<file path="config.mk">
export PLATFORM = asap7
export DESIGN_NAME = axi4lite_slave_regfile_flat
export DESIGN_NICKNAME = d
export VERILOG_FILES = /design/src/rtl/axi4lite_slave_regfile_if.sv /design/src/rtl/axi4lite_slave_regfile.sv /design/src/flat_wrapper.sv
export SDC_FILE = /design/constraint.sdc
export NUM_CORES = 1
export LEC_CHECK = 0
export ABC_AREA = 1
export CORE_ASPECT_RATIO = 0.9
export CORE_MARGIN = 1
export CORE_UTILIZATION = 35
export CORNER = TC
export CTS_CLUSTER_DIAMETER = 30
export DETAILED_ROUTE_END_ITERATION = 7
export DONT_BUFFER_PORTS = 1
export PLACE_DENSITY = 0.61
export RECOVER_POWER = 25
export SETUP_SLACK_MARGIN = 20.0
export SLEW_MARGIN = 40
export SYNTH_ARGS = -nofsm -noshare
export SYNTH_HDL_FRONTEND = slang
export SYNTH_SLANG_ARGS = --single-unit
</file>
<file path="constraint.sdc">
# times in ps, capacitances in fF
create_clock -name clk -period 370 [get_ports clk]
set_clock_uncertainty 5 [all_clocks]
set_input_delay 74 -clock clk [delete_from_list [all_inputs] [get_ports clk]]
set_output_delay 74 -clock clk [all_outputs]
set_load 2 [all_outputs]
</file>
<file path="src/rtl/axi4lite_slave_regfile_if.sv">
// AXI4-Lite channel bundle (AW, W, B, AR, R) shared by the register-file
// responder and whatever drives it; master and slave modports give the directions.
interface axi4lite_slave_regfile_if #(
  parameter int ADDR_WIDTH = 2,
  parameter int DATA_WIDTH = 8
) ();
  logic [ADDR_WIDTH-1:0] awaddr;
  logic                  awvalid;
  logic                  awready;
  logic [DATA_WIDTH-1:0] wdata;
  logic                  wvalid;
  logic                  wready;
  logic [1:0]            bresp;
  logic                  bvalid;
  logic                  bready;
  logic [ADDR_WIDTH-1:0] araddr;
  logic                  arvalid;
  logic                  arready;
  logic [DATA_WIDTH-1:0] rdata;
  logic [1:0]            rresp;
  logic                  rvalid;
  logic                  rready;

  modport master (
    output awaddr, awvalid, wdata, wvalid, bready, araddr, arvalid, rready,
    input  awready, wready, bresp, bvalid, arready, rdata, rresp, rvalid
  );

  modport slave (
    input  awaddr, awvalid, wdata, wvalid, bready, araddr, arvalid, rready,
    output awready, wready, bresp, bvalid, arready, rdata, rresp, rvalid
  );
endinterface

</file>
<file path="src/rtl/axi4lite_slave_regfile.sv">
// AXI4-Lite responder with a small word-indexed register file and independent read/write FSMs.
// Define AXI4LITE_SLVERR_EN to answer out-of-range accesses with SLVERR instead of OKAY.
module axi4lite_slave_regfile #(
  parameter int ADDR_WIDTH = 2,
  parameter int DATA_WIDTH = 8,
  parameter int NUM_REGS   = 4
) (
  input  logic                           clk,
  input  logic                           rst,
  axi4lite_slave_regfile_if.slave        bus,
  output logic [NUM_REGS*DATA_WIDTH-1:0] regs_flat_o
);

  localparam logic [1:0] RESP_OKAY = 2'b00;
`ifdef AXI4LITE_SLVERR_EN
  localparam logic [1:0] RESP_OOR  = 2'b10;
`else
  localparam logic [1:0] RESP_OOR  = 2'b00;
`endif
  localparam logic [ADDR_WIDTH:0] NREGS_W = (ADDR_WIDTH+1)'(NUM_REGS);

  typedef enum logic [0:0] {W_IDLE = 1'b0, W_RESP = 1'b1} wstate_e;
  typedef enum logic [0:0] {R_IDLE = 1'b0, R_DATA = 1'b1} rstate_e;

  wstate_e                               wstate_q;
  rstate_e                               rstate_q;
  logic [NUM_REGS-1:0][DATA_WIDTH-1:0]   regs_q;
  logic                                  aw_cap_q, w_cap_q;
  logic [ADDR_WIDTH-1:0]                 awaddr_q;
  logic [DATA_WIDTH-1:0]                 wdata_q;
  logic                                  awready_q, wready_q, bvalid_q;
  logic [1:0]                            bresp_q;
  logic                                  arready_q, rvalid_q;
  logic [DATA_WIDTH-1:0]                 rdata_q;
  logic [1:0]                            rresp_q;

  logic                                  aw_hs_d, w_hs_d, aw_cap_d, w_cap_d;
  logic                                  wr_fire_d, wr_legal_d, rd_legal_d;
  logic [ADDR_WIDTH-1:0]                 wr_addr_d;
  logic [DATA_WIDTH-1:0]                 wr_data_d, rd_data_d;

  // Handshake detection and write/read operand selection (bypass the holding regs on the fire edge).
  always_comb begin
    aw_hs_d    = bus.awvalid && awready_q;
    w_hs_d     = bus.wvalid && wready_q;
    aw_cap_d   = aw_cap_q || aw_hs_d;
    w_cap_d    = w_cap_q || w_hs_d;
    wr_addr_d  = aw_hs_d ? bus.awaddr : awaddr_q;
    wr_data_d  = w_hs_d ? bus.wdata : wdata_q;
    wr_fire_d  = (wstate_q == W_IDLE) && aw_cap_d && w_cap_d;
    wr_legal_d = ({1'b0, wr_addr_d} < NREGS_W);
    rd_legal_d = ({1'b0, bus.araddr} < NREGS_W);
    rd_data_d  = {DATA_WIDTH{1'b0}};
    for (int i = 0; i < NUM_REGS; i++) begin
      if (bus.araddr == ADDR_WIDTH'(i)) begin
        rd_data_d = regs_q[i];
      end else begin
        rd_data_d = rd_data_d;
      end
    end
  end

  // Write FSM: capture AW and W in any order, commit the register and raise B on the second one.
  always_ff @(posedge clk or posedge rst) begin
    if (rst) begin
      wstate_q  <= W_IDLE;
      regs_q    <= '0;
      aw_cap_q  <= 1'b0;
      w_cap_q   <= 1'b0;
      awaddr_q  <= {ADDR_WIDTH{1'b0}};
      wdata_q   <= {DATA_WIDTH{1'b0}};
      awready_q <= 1'b1;
      wready_q  <= 1'b1;
      bvalid_q  <= 1'b0;
      bresp_q   <= RESP_OKAY;
    end else begin
      case (wstate_q)
        W_IDLE: begin
          if (aw_hs_d) awaddr_q <= bus.awaddr;
          if (w_hs_d)  wdata_q  <= bus.wdata;
          if (wr_fire_d) begin
            for (int i = 0; i < NUM_REGS; i++) begin
              if (wr_addr_d == ADDR_WIDTH'(i)) regs_q[i] <= wr_data_d;
            end
            aw_cap_q  <= 1'b1;
            w_cap_q   <= 1'b1;
            awready_q <= 1'b0;
            wready_q  <= 1'b0;
            bvalid_q  <= 1'b1;
            bresp_q   <= wr_legal_d ? RESP_OKAY : RESP_OOR;
            wstate_q  <= W_RESP;
          end else begin
            aw_cap_q  <= aw_cap_d;
            w_cap_q   <= w_cap_d;
            awready_q <= !aw_cap_d;
            wready_q  <= !w_cap_d;
          end
        end
        W_RESP: begin
          if (bus.bready) begin
            bvalid_q  <= 1'b0;
            aw_cap_q  <= 1'b0;
            w_cap_q   <= 1'b0;
            awready_q <= 1'b1;
            wready_q  <= 1'b1;
            wstate_q  <= W_IDLE;
          end
        end
        default: begin
          wstate_q  <= W_IDLE;
          bvalid_q  <= 1'b0;
          aw_cap_q  <= 1'b0;
          w_cap_q   <= 1'b0;
          awready_q <= 1'b1;
          wready_q  <= 1'b1;
        end
      endcase
    end
  end

  // Read FSM: sample the pre-edge register value on AR and hold R until the master takes it.
  always_ff @(posedge clk or posedge rst) begin
    if (rst) begin
      rstate_q  <= R_IDLE;
      arready_q <= 1'b1;
      rvalid_q  <= 1'b0;
      rdata_q   <= {DATA_WIDTH{1'b0}};
      rresp_q   <= RESP_OKAY;
    end else begin
      case (rstate_q)
        R_IDLE: begin
          if (bus.arvalid) begin
            rdata_q   <= rd_data_d;
            rresp_q   <= rd_legal_d ? RESP_OKAY : RESP_OOR;
            rvalid_q  <= 1'b1;
            arready_q <= 1'b0;
            rstate_q  <= R_DATA;
          end
        end
        R_DATA: begin
          if (bus.rready) begin
            rvalid_q  <= 1'b0;
            arready_q <= 1'b1;
            rstate_q  <= R_IDLE;
          end
        end
        default: begin
          rstate_q  <= R_IDLE;
          rvalid_q  <= 1'b0;
          arready_q <= 1'b1;
        end
      endcase
    end
  end

  assign bus.awready = awready_q;
  assign bus.wready  = wready_q;
  assign bus.bvalid  = bvalid_q;
  assign bus.bresp   = bresp_q;
  assign bus.arready = arready_q;
  assign bus.rvalid  = rvalid_q;
  assign bus.rdata   = rdata_q;
  assign bus.rresp   = rresp_q;
  assign regs_flat_o = regs_q;

endmodule
</file>
<file path="src/flat_wrapper.sv">
// flat-port wrapper written by rule: the top's interface ports become plain ports
module axi4lite_slave_regfile_flat 
#(
  parameter int ADDR_WIDTH = 2,
  parameter int DATA_WIDTH = 8,
  parameter int NUM_REGS   = 4
)
  (clk, rst, regs_flat_o, bus_awaddr, bus_awvalid, bus_wdata, bus_wvalid, bus_bready, bus_araddr, bus_arvalid, bus_rready, bus_awready, bus_wready, bus_bresp, bus_bvalid, bus_arready, bus_rdata, bus_rresp, bus_rvalid);
  axi4lite_slave_regfile_if #(.ADDR_WIDTH(ADDR_WIDTH), .DATA_WIDTH(DATA_WIDTH)) bus_i ();
  input  logic clk;
  input  logic rst;
  output logic [NUM_REGS*DATA_WIDTH-1:0] regs_flat_o;
  input wire logic [$bits(bus_i.awaddr)-1:0] bus_awaddr;
  input wire logic [$bits(bus_i.awvalid)-1:0] bus_awvalid;
  input wire logic [$bits(bus_i.wdata)-1:0] bus_wdata;
  input wire logic [$bits(bus_i.wvalid)-1:0] bus_wvalid;
  input wire logic [$bits(bus_i.bready)-1:0] bus_bready;
  input wire logic [$bits(bus_i.araddr)-1:0] bus_araddr;
  input wire logic [$bits(bus_i.arvalid)-1:0] bus_arvalid;
  input wire logic [$bits(bus_i.rready)-1:0] bus_rready;
  output wire logic [$bits(bus_i.awready)-1:0] bus_awready;
  output wire logic [$bits(bus_i.wready)-1:0] bus_wready;
  output wire logic [$bits(bus_i.bresp)-1:0] bus_bresp;
  output wire logic [$bits(bus_i.bvalid)-1:0] bus_bvalid;
  output wire logic [$bits(bus_i.arready)-1:0] bus_arready;
  output wire logic [$bits(bus_i.rdata)-1:0] bus_rdata;
  output wire logic [$bits(bus_i.rresp)-1:0] bus_rresp;
  output wire logic [$bits(bus_i.rvalid)-1:0] bus_rvalid;
  assign bus_i.awaddr = bus_awaddr;
  assign bus_i.awvalid = bus_awvalid;
  assign bus_i.wdata = bus_wdata;
  assign bus_i.wvalid = bus_wvalid;
  assign bus_i.bready = bus_bready;
  assign bus_i.araddr = bus_araddr;
  assign bus_i.arvalid = bus_arvalid;
  assign bus_i.rready = bus_rready;
  assign bus_awready = bus_i.awready;
  assign bus_wready = bus_i.wready;
  assign bus_bresp = bus_i.bresp;
  assign bus_bvalid = bus_i.bvalid;
  assign bus_arready = bus_i.arready;
  assign bus_rdata = bus_i.rdata;
  assign bus_rresp = bus_i.rresp;
  assign bus_rvalid = bus_i.rvalid;
  axi4lite_slave_regfile #(.ADDR_WIDTH(ADDR_WIDTH), .DATA_WIDTH(DATA_WIDTH), .NUM_REGS(NUM_REGS)) u_core (.clk(clk), .rst(rst), .bus(bus_i), .regs_flat_o(regs_flat_o));
endmodule
</file>
# Yosys cells after proc, flatten, opt, wreduce, memory -nomap -nowiden
# Cells that the tools add are included.
[totals] regBits=59 latchBits=0 ramBits=0 romBits=0 memories=0
[classes] add_sub_neg=0 multipliers=0 n_div=0 order_cmp=0 eq_ne=10 n_shift=0 mux=30 bitwise=2 reduce_logical=17
[ops] op="two-way mux 8 bit" count=5
[ops] op="one-hot mux 1 bit (2 select lines)" count=9
[ops] op="two-way mux 1 bit" count=15
[ops] op="AND reduction 3 bit" count=4
[ops] op="equality test 2 bit (second input constant)" count=4
[ops] op="inequality test 2 bit (second input constant)" count=3
[ops] op="AND reduction 2 bit" count=3
[ops] op="equality test 2 x 1 -> 1 bit (second input constant)" count=2
[ops] op="logical AND 1 bit" count=4
[ops] op="logical NOT 2 bit" count=2
[ops] op="logical NOT 1 bit" count=2
[ops] op="logical OR 1 bit" count=2
[ops] op="two-way mux 2 bit" count=1
[ops] op="inequality test 2 x 1 -> 1 bit (second input constant)" count=1
[ops] op="NOT 1 bit" count=2

# Depth between registers and ports, before layout
# Gate-level depths: netlist (run 1).
[logic_depth] depth_word=6 depth_mapped=9 ltp_nobuf=8

# Worst setup path before layout (run 1)
# OpenSTA, ideal clock, no wires.
[synth_path] kind="input-to-reg" start="in bus_wvalid" end="reg u_core.regs_q (netlist bit u_core.regs_flat_o[15])" arrival_ps=245.2 slack_ps=97.5 stages=8 path_buffers=1 cell_sequence="INVx2 -> OAI21x1 -> NAND2x1 -> NOR2x1 -> NAND2x2 -> BUFx4f -> OAI21x1 -> NAND2x2"
[synth_between] elab_chain_cells=4
[synth_lines] item="start, declared" line="flat_wrapper.sv:16" text="input wire logic [$bits(bus_i.wvalid)-1:0] bus_wvalid;"
[synth_lines] item="logical AND 1 bit (*)" line="axi4lite_slave_regfile.sv:45" text="w_hs_d = bus.wvalid && wready_q;"
[synth_lines] item="logical OR 1 bit" line="axi4lite_slave_regfile.sv:47" text="w_cap_d = w_cap_q || w_hs_d;"
[synth_lines] item="logical AND 1 bit" line="axi4lite_slave_regfile.sv:50" text="wr_fire_d = (wstate_q == W_IDLE) && aw_cap_d && w_cap_d;"
[synth_lines] item="AND reduction 3 bit (no source line)"
[synth_lines] item="end signal, assigned by index" line="axi4lite_slave_regfile.sv:83" text="if (wr_addr_d == ADDR_WIDTH'(i)) regs_q[i] <= wr_data_d;"
[synth_lines] item="end, declared" line="axi4lite_slave_regfile.sv:27" text="logic [NUM_REGS-1:0][DATA_WIDTH-1:0] regs_q;"
# Mark *: on every way between the ends. The rest lies on a longest branch, timed or not.
# A chain may end at the register's enable or synchronous reset.

# Worst setup path after layout (run 1)
[layout_path] start="reg u_core.awready_q (netlist: u_core.bus.awready)" end="reg u_core.regs_q (netlist bit u_core.regs_flat_o[1])"
[layout_between] elab_chain_cells=5
[layout_lines] item="start, declared" line="axi4lite_slave_regfile.sv:31" text="logic awready_q, wready_q, bvalid_q;"
[layout_lines] item="start signal, assigned" line="axi4lite_slave_regfile.sv:95" text="awready_q <= !aw_cap_d;"
[layout_lines] item="logical AND 1 bit (*)" line="axi4lite_slave_regfile.sv:44" text="aw_hs_d = bus.awvalid && awready_q;"
[layout_lines] item="logical OR 1 bit" line="axi4lite_slave_regfile.sv:46" text="aw_cap_d = aw_cap_q || aw_hs_d;"
[layout_lines] item="logical AND 1 bit (2 in series)" line="axi4lite_slave_regfile.sv:50"
[layout_lines] item="AND reduction 3 bit (no source line) (*)"
# Marks and branches as above.

==> results.json, run 1 <==
{
  "cts_tree": "built",
  "die-area_um2": 203.8,
  "htree_levels": 3,
  "netlist_instances": 364,
  "vias": 3177,
  "setup_ws_ps": 67.87,
  "pwr-share-seq": 0.327,
  "hp-class": "in2reg",
  "regArea_um2": 22.37,
  "leakagePower_nw": 32.76,
  "remaining_drc_errors": 0,
  "power.internal_w": 0.0004955,
  "setup_tns_ps": 0,
  "synth_xor_area_frac": 0,
  "power_density_nw_per_um2": 17010,
  "critical_path_arrival_ps": 341,
  "final_nets": 434,
  "switchingPower_w": 0.0004808,
  "fmax_mhz": 3310,
  "crit_type": "reg2reg",
  "synth_simple_gate_area_share": 0.2713,
  "fp.dieW_um": 14.94,
  "wl_um": 1001,
  "post-route-util": 0.3922,
  "drv_slew": 0,
  "routedWlPerCell_um": 1.986,
  "pre_cts_slack_ps": 72.06,
  "initial_core_util": 0.3602,
  "pwr-share-comb": 0.523,
  "synth_cell_types": 27,
  "clk_pin_slew_ps": 23,
  "syn2layout_area_growth_pct": 8.878,
  "clock_latency_ps": 63,
  "routabilityCongestion": 0.5429,
  "ys_warn_count": 1,
  "fin_crit_sh": 0.8166,
  "postCtsSetupBuffers": 0,
  "syn-cell-area_um2": 52.72,
  "startpoint_type": "register",
  "design.core.area_um2": 146.4,
  "rsz0062_at_grt": "no",
  "grt_pass1_wl_um": 1565,
  "tightest_slew_ps": 275.0,
  "ioPinCount": 68,
  "relSlewSlack": 0.1408,
  "ctsResizeCount": 0,
  "yosys.area.top_type": "DFFASRHQNx1",
  "floorplan.rows": 42,
  "portBuffers": 0,
  "wl_m2_um": 387,
  "avgSynthCellArea_um2": 0.1448,
  "drtIter0Drc": 68,
  "vdd_ir_drop_max_mv": 4.027,
  "synthAdderAreaFrac": 0,
  "synth_compound_area_frac": 0.1969,
  "grt_pass1_vias": 2823,
  "maxCapViolCount": 0,
  "netlist.area_leader.share": 0.4242,
  "ctsLongestPathBuffers": 2,
  "status": "finished clean",
  "fillers": 697,
  "m3_length_um": 447,
  "critPathCaptureType": "register",
  "diodes": 0,
  "hpwl_um": 769.7,
  "grt_max_degree": 32,
  "multi_input_area_um2": 24.68,
  "p_sw_frac": 0.4925,
  "critPathRequiredTime_ps": 409,
  "grt_use_total": 0.06277,
  "cts.root.buffer_cell": "BUFx4",
  "cts_hold_buf": 2,
  "ys_ff_latch": 59,
  "grt_overflow": 0,
  "ys_seq_area_frac": 0.4242,
  "wl_m4_um": 131,
  "viasPerCell": 6.304,
  "drt_pre_antenna_iters": 4,
  "hold_violations": 0,
  "cts_buffers": 9,
  "clock-sinks": 59,
  "setup_viol": 0,
  "drive_above_1_share": 0.1667,
  "ant_nets": 0,
  "layout_min_cycle_time_ps": 302.1,
  "synth_comb_area_leader": "simple AND/OR/NAND/NOR gates",
  "synth_area_leaders": "DFFASRHQNx1 (42%), NAND3x1 (10%), OAI21x1 (9.1%)",
  "critical_path.max_fanout": 16,
  "pwr-share-clk": 0.150,
  "die_height_um": 13.64
}
power groups by stage:
stage	Combinational [W]	Clock [W]	Sequential, W
6_report	0.000511	0.000147	0.000319
5_1_grt	0.000540	0.000156	0.000324
4_1_cts	0.000518	0.000149	0.000320
3_5_place_dp	0.000517	0	0.000325
3_3_place_gp	0.000511	0	0.000324
2_1_floorplan	0.000506	0	0.000322
worst max-delay path, cell delays in order (launching register included):
cell and delay (ps):
DFFASRHQNx1 81, INVx4 21, NAND2x2 14, OAI21x1 33, INVx3 20, NOR2x2 54, NAND3x1 28, NAND2x2 15
through the flow:
step / cell area [um2] / hold WS [ps] / total power [W] / std cells
floorplan: 55.39 / 50.16 / 0.0008278 / 425
global placement: 55.58 / 52.25 / 0.0008350 / 486
detailed placement: 55.58 / 53.01 / 0.0008417 / 486
CTS: 57.43 / 12.66 / 0.0009869 / 504
global route: 57.40 / 9.844 / 0.001020 / 504
finish: 57.40 / 13.57 / 0.0009763 / 504
routing by layer:
| metal | share of wire | track usage | vias to the layer above |
|---|---|---|---|
| M1 | - | - | 1186 |
| M2 | 0.39 | 0.1398 | 1790 |
| M3 | 0.45 | 0.1113 | 157 |
| M4 | 0.13 | 0.04108 | 44 |
| M5 | 0.034 | 0.01744 | 0 |
| M6 | 0 | 0 | 0 |
| M7 | 0 | 0 | - |
worst paths after layout:
check,start,to,slack (ps),depth (start not counted)
min in group asynchronous,rst,u_core.regs_flat_o[17],57,1
min,bus_bready,u_core.bus.bvalid,14,2
max reg2reg,u_core.bus.awready,u_core.regs_flat_o[1],68,7
max in group asynchronous,rst,u_core.regs_flat_o[2],173,2
max,u_core.bus.awready,u_core.regs_flat_o[1],68,7
min reg2reg,u_core.bus.rvalid,u_core.bus.rvalid,52,1
registers in the layout (all words and copies together), names as in the netlist, 2 cells and up:
name	count
u_core.regs_flat_o	32
u_core.bus.rdata	8
u_core.wdata_q	8
u_core.awaddr_q	2
cell usage in the layout, fill, tap and decap left out, drive strengths merged:
cell type / count
AOI21: 8
NAND2: 41
OR2: 1
BUF: 20
NAND3: 33
OA21: 10
AND2: 3
NOR2: 32
AOI211: 1
OR3: 7
AND3: 1
INV: 65
AOI22: 7
OAI21: 41
TIELO: 4
AO21: 28
DFFASRHQN: 59
TIEHI: 59
synth_stat cells, drive strengths merged:
master and number:
AND2 3, AND3 1, AO21 28, AOI21 8
AOI211 1, AOI22 7, BUF 28, DFFASRHQN 59
INV 62, NAND2 41, NAND3 33, NOR2 32
OA21 10, OAI21 41, OR2 1, OR3 7
TIEHI 1, TIELO 1
logic make-up after synthesis:
logic type | after synthesis
other | 2
AND/OR/NAND/NOR | 118
AO/OA/AOI/OAI | 95
buffers and inverters | 90
flip-flops | 59
area by class of cell:
cell class                 instances  share of cell area
clock buffer                      13             0.02565
clock inverter                     3            0.004064
inverter                          62             0.05004
multi-input combinational        213              0.4300
sequential                        59              0.3896
tap                               84             0.04267
tie                               63             0.04801
timing repair buffer               7            0.009906
Power figures use the tool's default switching activity.
==> run 2: changes to the inputs <==
==> constraint.sdc (replaced) <==
# times in ps, capacitances in fF
create_clock -name clk -period 280 [get_ports clk]
set_clock_uncertainty 5 [all_clocks]
set_input_delay 56 -clock clk [delete_from_list [all_inputs] [get_ports clk]]
set_output_delay 56 -clock clk [all_outputs]
set_load 2 [all_outputs]
==> results.json, run 2 (synthesis results as in run 1) <==
{
  "status": "finished clean",
  "clk_pin_slew_ps": 20,
  "startpoint_type": "register",
  "drtIter0Drc": 91,
  "fmax_mhz": 3862,
  "leakagePower_nw": 38.35,
  "crit_type": "reg2reg",
  "routabilityCongestion": 0.5467,
  "grt_use_total": 0.06455,
  "ctsLongestPathBuffers": 2,
  "cts_buffers": 9,
  "critical_path_arrival_ps": 296,
  "viasPerCell": 6.187,
  "portBuffers": 0,
  "relSlewSlack": 0.2214,
  "rsz0062_at_grt": "yes",
  "vdd_ir_drop_max_mv": 5.861,
  "cts_tree": "built",
  "die_height_um": 13.64,
  "grt_pass1_wl_um": 1604,
  "drive_above_1_share": 0.2096,
  "maxCapViolCount": 0,
  "htree_levels": 3,
  "fin_crit_sh": 0.9248,
  "die-area_um2": 203.8,
  "setup_viol": 0,
  "clock-sinks": 59,
  "ant_nets": 0,
  "grt_overflow": 0,
  "initial_core_util": 0.3602,
  "hold_violations": 0,
  "syn2layout_area_growth_pct": 15.02,
  "ioPinCount": 68,
  "remaining_drc_errors": 0,
  "clock_latency_ps": 61,
  "hpwl_um": 787.1,
  "layout_common_cells": "DFFASRHQNx1 (59), TIEHIx1 (59), INVx1 (55)",
  "hp-class": "in2reg",
  "cts.root.buffer_cell": "BUFx4",
  "critPathCaptureType": "register",
  "setup_tns_ps": 0,
  "floorplan.rows": 42,
  "final_nets": 455,
  "layout_min_cycle_time_ps": 258.9,
  "diodes": 0,
  "power_density_nw_per_um2": 23130,
  "vias": 3236,
  "design.core.area_um2": 146.4,
  "wl_um": 1054,
  "critical_path.max_fanout": 6,
  "hold_slack_ps": 4.002,
  "drt_pre_antenna_iters": 3,
  "grt_max_degree": 28,
  "largest_reg_flops": 32,
  "tightest_slew_ps": 249.2,
  "fp.dieW_um": 14.94,
  "post-route-util": 0.4143,
  "critPathRequiredTime_ps": 317,
  "grt_pass1_vias": 3013,
  "drv_slew": 0,
  "routedWlPerCell_um": 2.015
}
==> run 2: cell count changes in the layout (fill, tap and decap cells not counted), moves of 2 or more <==
cell	change
BUFx12f	+2
BUFx6f	+11
BUFx8	+3
INVx4	-2
==> run 2: stage by stage <==
stage,worst slack (ps),area [um2],total power (W),std cells
5_1_grt,13.79,60.64,0.001461,523
6_report,21.06,60.64,0.001403,523
4_1_cts,18.33,59.65,0.001377,517
2_1_floorplan,8.669,55.40,0.001092,425
3_3_place_gp,11.05,56.51,0.001131,492
3_5_place_dp,4.763,56.51,0.001141,492
==> run 2: report_power, final <==
group          leakage, nW  internal [W]  switching, W
Combinational         26.4      0.000268      0.000519
Clock                 2.17      0.000109     0.0000867
Sequential            9.76      0.000367     0.0000516
Total                 38.4      0.000745      0.000658
==> run 2: critical path, stage by stage, from the launching register on <==
cell and delay (ps):
DFFASRHQNx1 64, BUFx3 26, INVx4 11, NAND2x2 12
INVx2 11, NAND2x2 11, NAND2x2 20, BUFx6f 25
BUFx12f 19, OAI21x1 14, NAND2x2 15
==> run 2: cell type report <==
| cell class | instances | area, um2 |
|---|---|---|
| tie cells | 63 | 2.756 |
| multi-input cells | 213 | 24.87 |
| clock inverters | 1 | 0.07290 |
| repair inverters | 1 | 0.1021 |
| fillers | 713 | 85.72 |
| well taps | 84 | 2.449 |
| repair buffers | 27 | 3.426 |
| clock buffers | 13 | 1.648 |
| flip-flops and latches | 59 | 22.37 |
| inverters | 62 | 2.945 |
==> run 2: what timing repair did <==
action | 4_1_cts | 5_1_grt
endpoints found under the setup margin | 32 | 26
hold buffers | 5 | 0
pin swaps | 1 | 2
setup buffers | 4 | 3
endpoints found under the hold margin | 15 | 0
cloned | 2 | 3
gates resized for setup | 11 | 10
==> run 2: per-layer routing <==
| layer | GRT usage | routed length, um | part of all wire |
|---|---|---|---|
| M2 | 0.1373 | 402 | 0.38 |
| M3 | 0.1220 | 496 | 0.47 |
| M4 | 0.04070 | 125 | 0.12 |
| M5 | 0.01682 | 30 | 0.028 |
| M6 | 0 | 0 | 0 |
| M7 | 0 | 0 | 0 |
==> run 2: final timing paths <==
path                                          from                endpoint  slack, ps  depth (start not counted)
worst min register to register   u_core.bus.rvalid       u_core.bus.rvalid         52                          1
max in group asynchronous                      rst  u_core.regs_flat_o[11]         82                          3
worst min-delay path                    bus_bready         u_core.aw_cap_q          4                          2
min in group asynchronous                      rst         u_core.rstate_q         47                          2
worst max-delay path            u_core.bus.awready  u_core.regs_flat_o[16]         21                         10
worst max register to register  u_core.bus.awready  u_core.regs_flat_o[16]         21                         10
==> run 3: changes to the inputs <==
--- a/config.mk
+++ b/config.mk
@@ -15,6 +15,7 @@
 export DONT_BUFFER_PORTS = 1
 export PLACE_DENSITY = 0.61
 export RECOVER_POWER = 25
+export REMOVE_ABC_BUFFERS = 1
 export SETUP_SLACK_MARGIN = 20.0
 export SLEW_MARGIN = 40
 export SYNTH_ARGS = -nofsm -noshare
==> results.json, run 3 (synthesis results as in run 1) <==
{
  "status": "finished clean",
  "critPathBufInv": 3,
  "cts.root.buffer_cell": "BUFx4",
  "hold_depth": 2,
  "stdcell_count": 521,
  "grt_use_total": 0.06571,
  "r2r-end": "u_core.regs_flat_o[31]",
  "reg2reg_slack_ps": 15,
  "crit_family": "buffers and inverters",
  "hp-class": "in2reg",
  "hold_slack_ps": 4.961,
  "relSlewSlack": 0.3241,
  "remaining_drc_errors": 0,
  "portBuffers": 0,
  "rsz0062_at_grt": "yes",
  "power.internal_w": 0.0007455,
  "initial_core_util": 0.3602,
  "wl_um": 1058,
  "diodes": 0,
  "fp.dieW_um": 14.94,
  "final_nets": 452,
  "cp_slowest_stage_delay_ps": 76,
  "htree_levels": 3,
  "clk_pin_slew_ps": 19,
  "regArea_um2": 22.37,
  "power_density_nw_per_um2": 23270,
  "hold_violations": 0,
  "viasPerCell": 6.278,
  "routabilityCongestion": 0.5244,
  "floorplan.rows": 42,
  "largest_reg_flops": 32,
  "grt_pass1_vias": 3039,
  "layout_common_cells": "DFFASRHQNx1 (59), TIEHIx1 (59), INVx1 (54)",
  "leakagePower_nw": 37.55,
  "clock-sinks": 59,
  "design.core.area_um2": 146.4,
  "ioPinCount": 68,
  "dp.cells": 491,
  "maxCapViolCount": 0,
  "pwr-share-comb": 0.553,
  "m3_length_um": 519,
  "p_sw_frac": 0.4685,
  "fillers": 737,
  "drive_above_1_share": 0.2082,
  "ctsLongestPathBuffers": 2,
  "wl_m2_um": 370,
  "drtIter0Drc": 65,
  "cp_cell_sequence": "BUFx3, OAI21x1, OAI21x1, BUFx3, NOR2x2, BUFx12f, NAND3x1, NAND2x2",
  "pwr-share-seq": 0.299,
  "ant_nets": 0,
  "cp_slowest_cell": "DFFASRHQNx1",
  "multi_input_area_um2": 24.87,
  "tightest_slew_ps": 216.3,
  "critical_path_arrival_ps": 303,
  "min_from": "bus_araddr[0]",
  "die-area_um2": 203.8,
  "switchingPower_w": 0.0006572,
  "wl_m4_um": 128,
  "vdd_ir_drop_max_mv": 6.996,
  "hpwl_um": 783.5,
  "critPathCaptureType": "register",
  "vias": 3271,
  "cp_num_cells": 8,
  "cts_buffers": 9,
  "routedWlPerCell_um": 2.031,
  "grt_pass1_wl_um": 1640,
  "cts_tree": "built",
  "drv_slew": 0,
  "startpoint_type": "register",
  "hold-path-endpoint": "u_core.bus.rdata[1]",
  "rr_worst_depth": 8,
  "critPathRequiredTime_ps": 318,
  "crit_type": "reg2reg",
  "grt_max_degree": 25,
  "syn2layout_area_growth_pct": 14.35,
  "r2r-start": "u_core.bus.awready",
  "clock_latency_ps": 62,
  "setup_viol": 0,
  "die_height_um": 13.64,
  "fin_crit_sh": 0.9480,
  "critical_path.max_fanout": 16,
  "total_power_w": 0.001403,
  "grt_overflow": 0,
  "drt_pre_antenna_iters": 2,
  "pwr-share-clk": 0.147,
  "fmax_mhz": 3767,
  "layout_min_cycle_time_ps": 265.4
}
-- run 3: worst max path at each step --
stage | slack (ps) | from | end
floorplan | -58 | u_core.bus.awready | u_core.regs_flat_o[17]
global placement | 11 | u_core.bus.awready | u_core.regs_flat_o[3]
detailed placement | 5 | u_core.bus.awready | u_core.regs_flat_o[0]
CTS | 16 | u_core.bus.awready | u_core.regs_flat_o[0]
global route | 8 | u_core.bus.awready | u_core.regs_flat_o[31]
finish | 15 | u_core.bus.awready | u_core.regs_flat_o[31]
-- run 3: routing by layer --
layer  share of wire  track usage  up-vias
M3              0.49       0.1309      168
M4              0.12      0.04339       46
M2              0.35       0.1300     1837
M5             0.038      0.01765        0
M6                 0            0        0
M1                 -            -     1220
M7                 0            0        -
-- run 3: repair_timing --
action,in CTS,in global routing
cloned,0,3
setup buffers,2,6
endpoints found under the hold margin,24,0
endpoints found under the setup margin,32,32
hold buffers,4,0
pin swaps,1,3
resized for setup,9,9
-- run 3: power by group through the flow --
stage	registers [W]	logic [W]	clock network [W]
floorplan	0.000437	0.000586	0
global placement	0.000426	0.000702	0
detailed placement	0.000428	0.000712	0
CTS	0.000421	0.000741	0.000212
global route	0.000426	0.000819	0.000219
finish	0.000420	0.000776	0.000207
-- run 3: area by class of cell --
cell class | count | area share
repair inverters | 1 | 0.001693
inverters | 62 | 0.04909
tie cells | 63 | 0.04571
flip-flops and latches | 59 | 0.3710
multi-input cells | 213 | 0.4126
clock buffers | 15 | 0.03071
repair buffers | 24 | 0.04861
well taps | 84 | 0.04063
-- run 3: per-stage QoR --
stage	TNS [ps]	setup WS, ps	cell area, um2	util
after floorplan	-1712	-57.95	52.68	-
after global placement	0	10.80	56.37	0.3851
after detailed placement	0	4.742	56.37	0.3851
after CTS	0	15.77	59.19	0.4045
after global routing	0	8.227	60.29	0.4119
final	0	14.56	60.29	0.4119
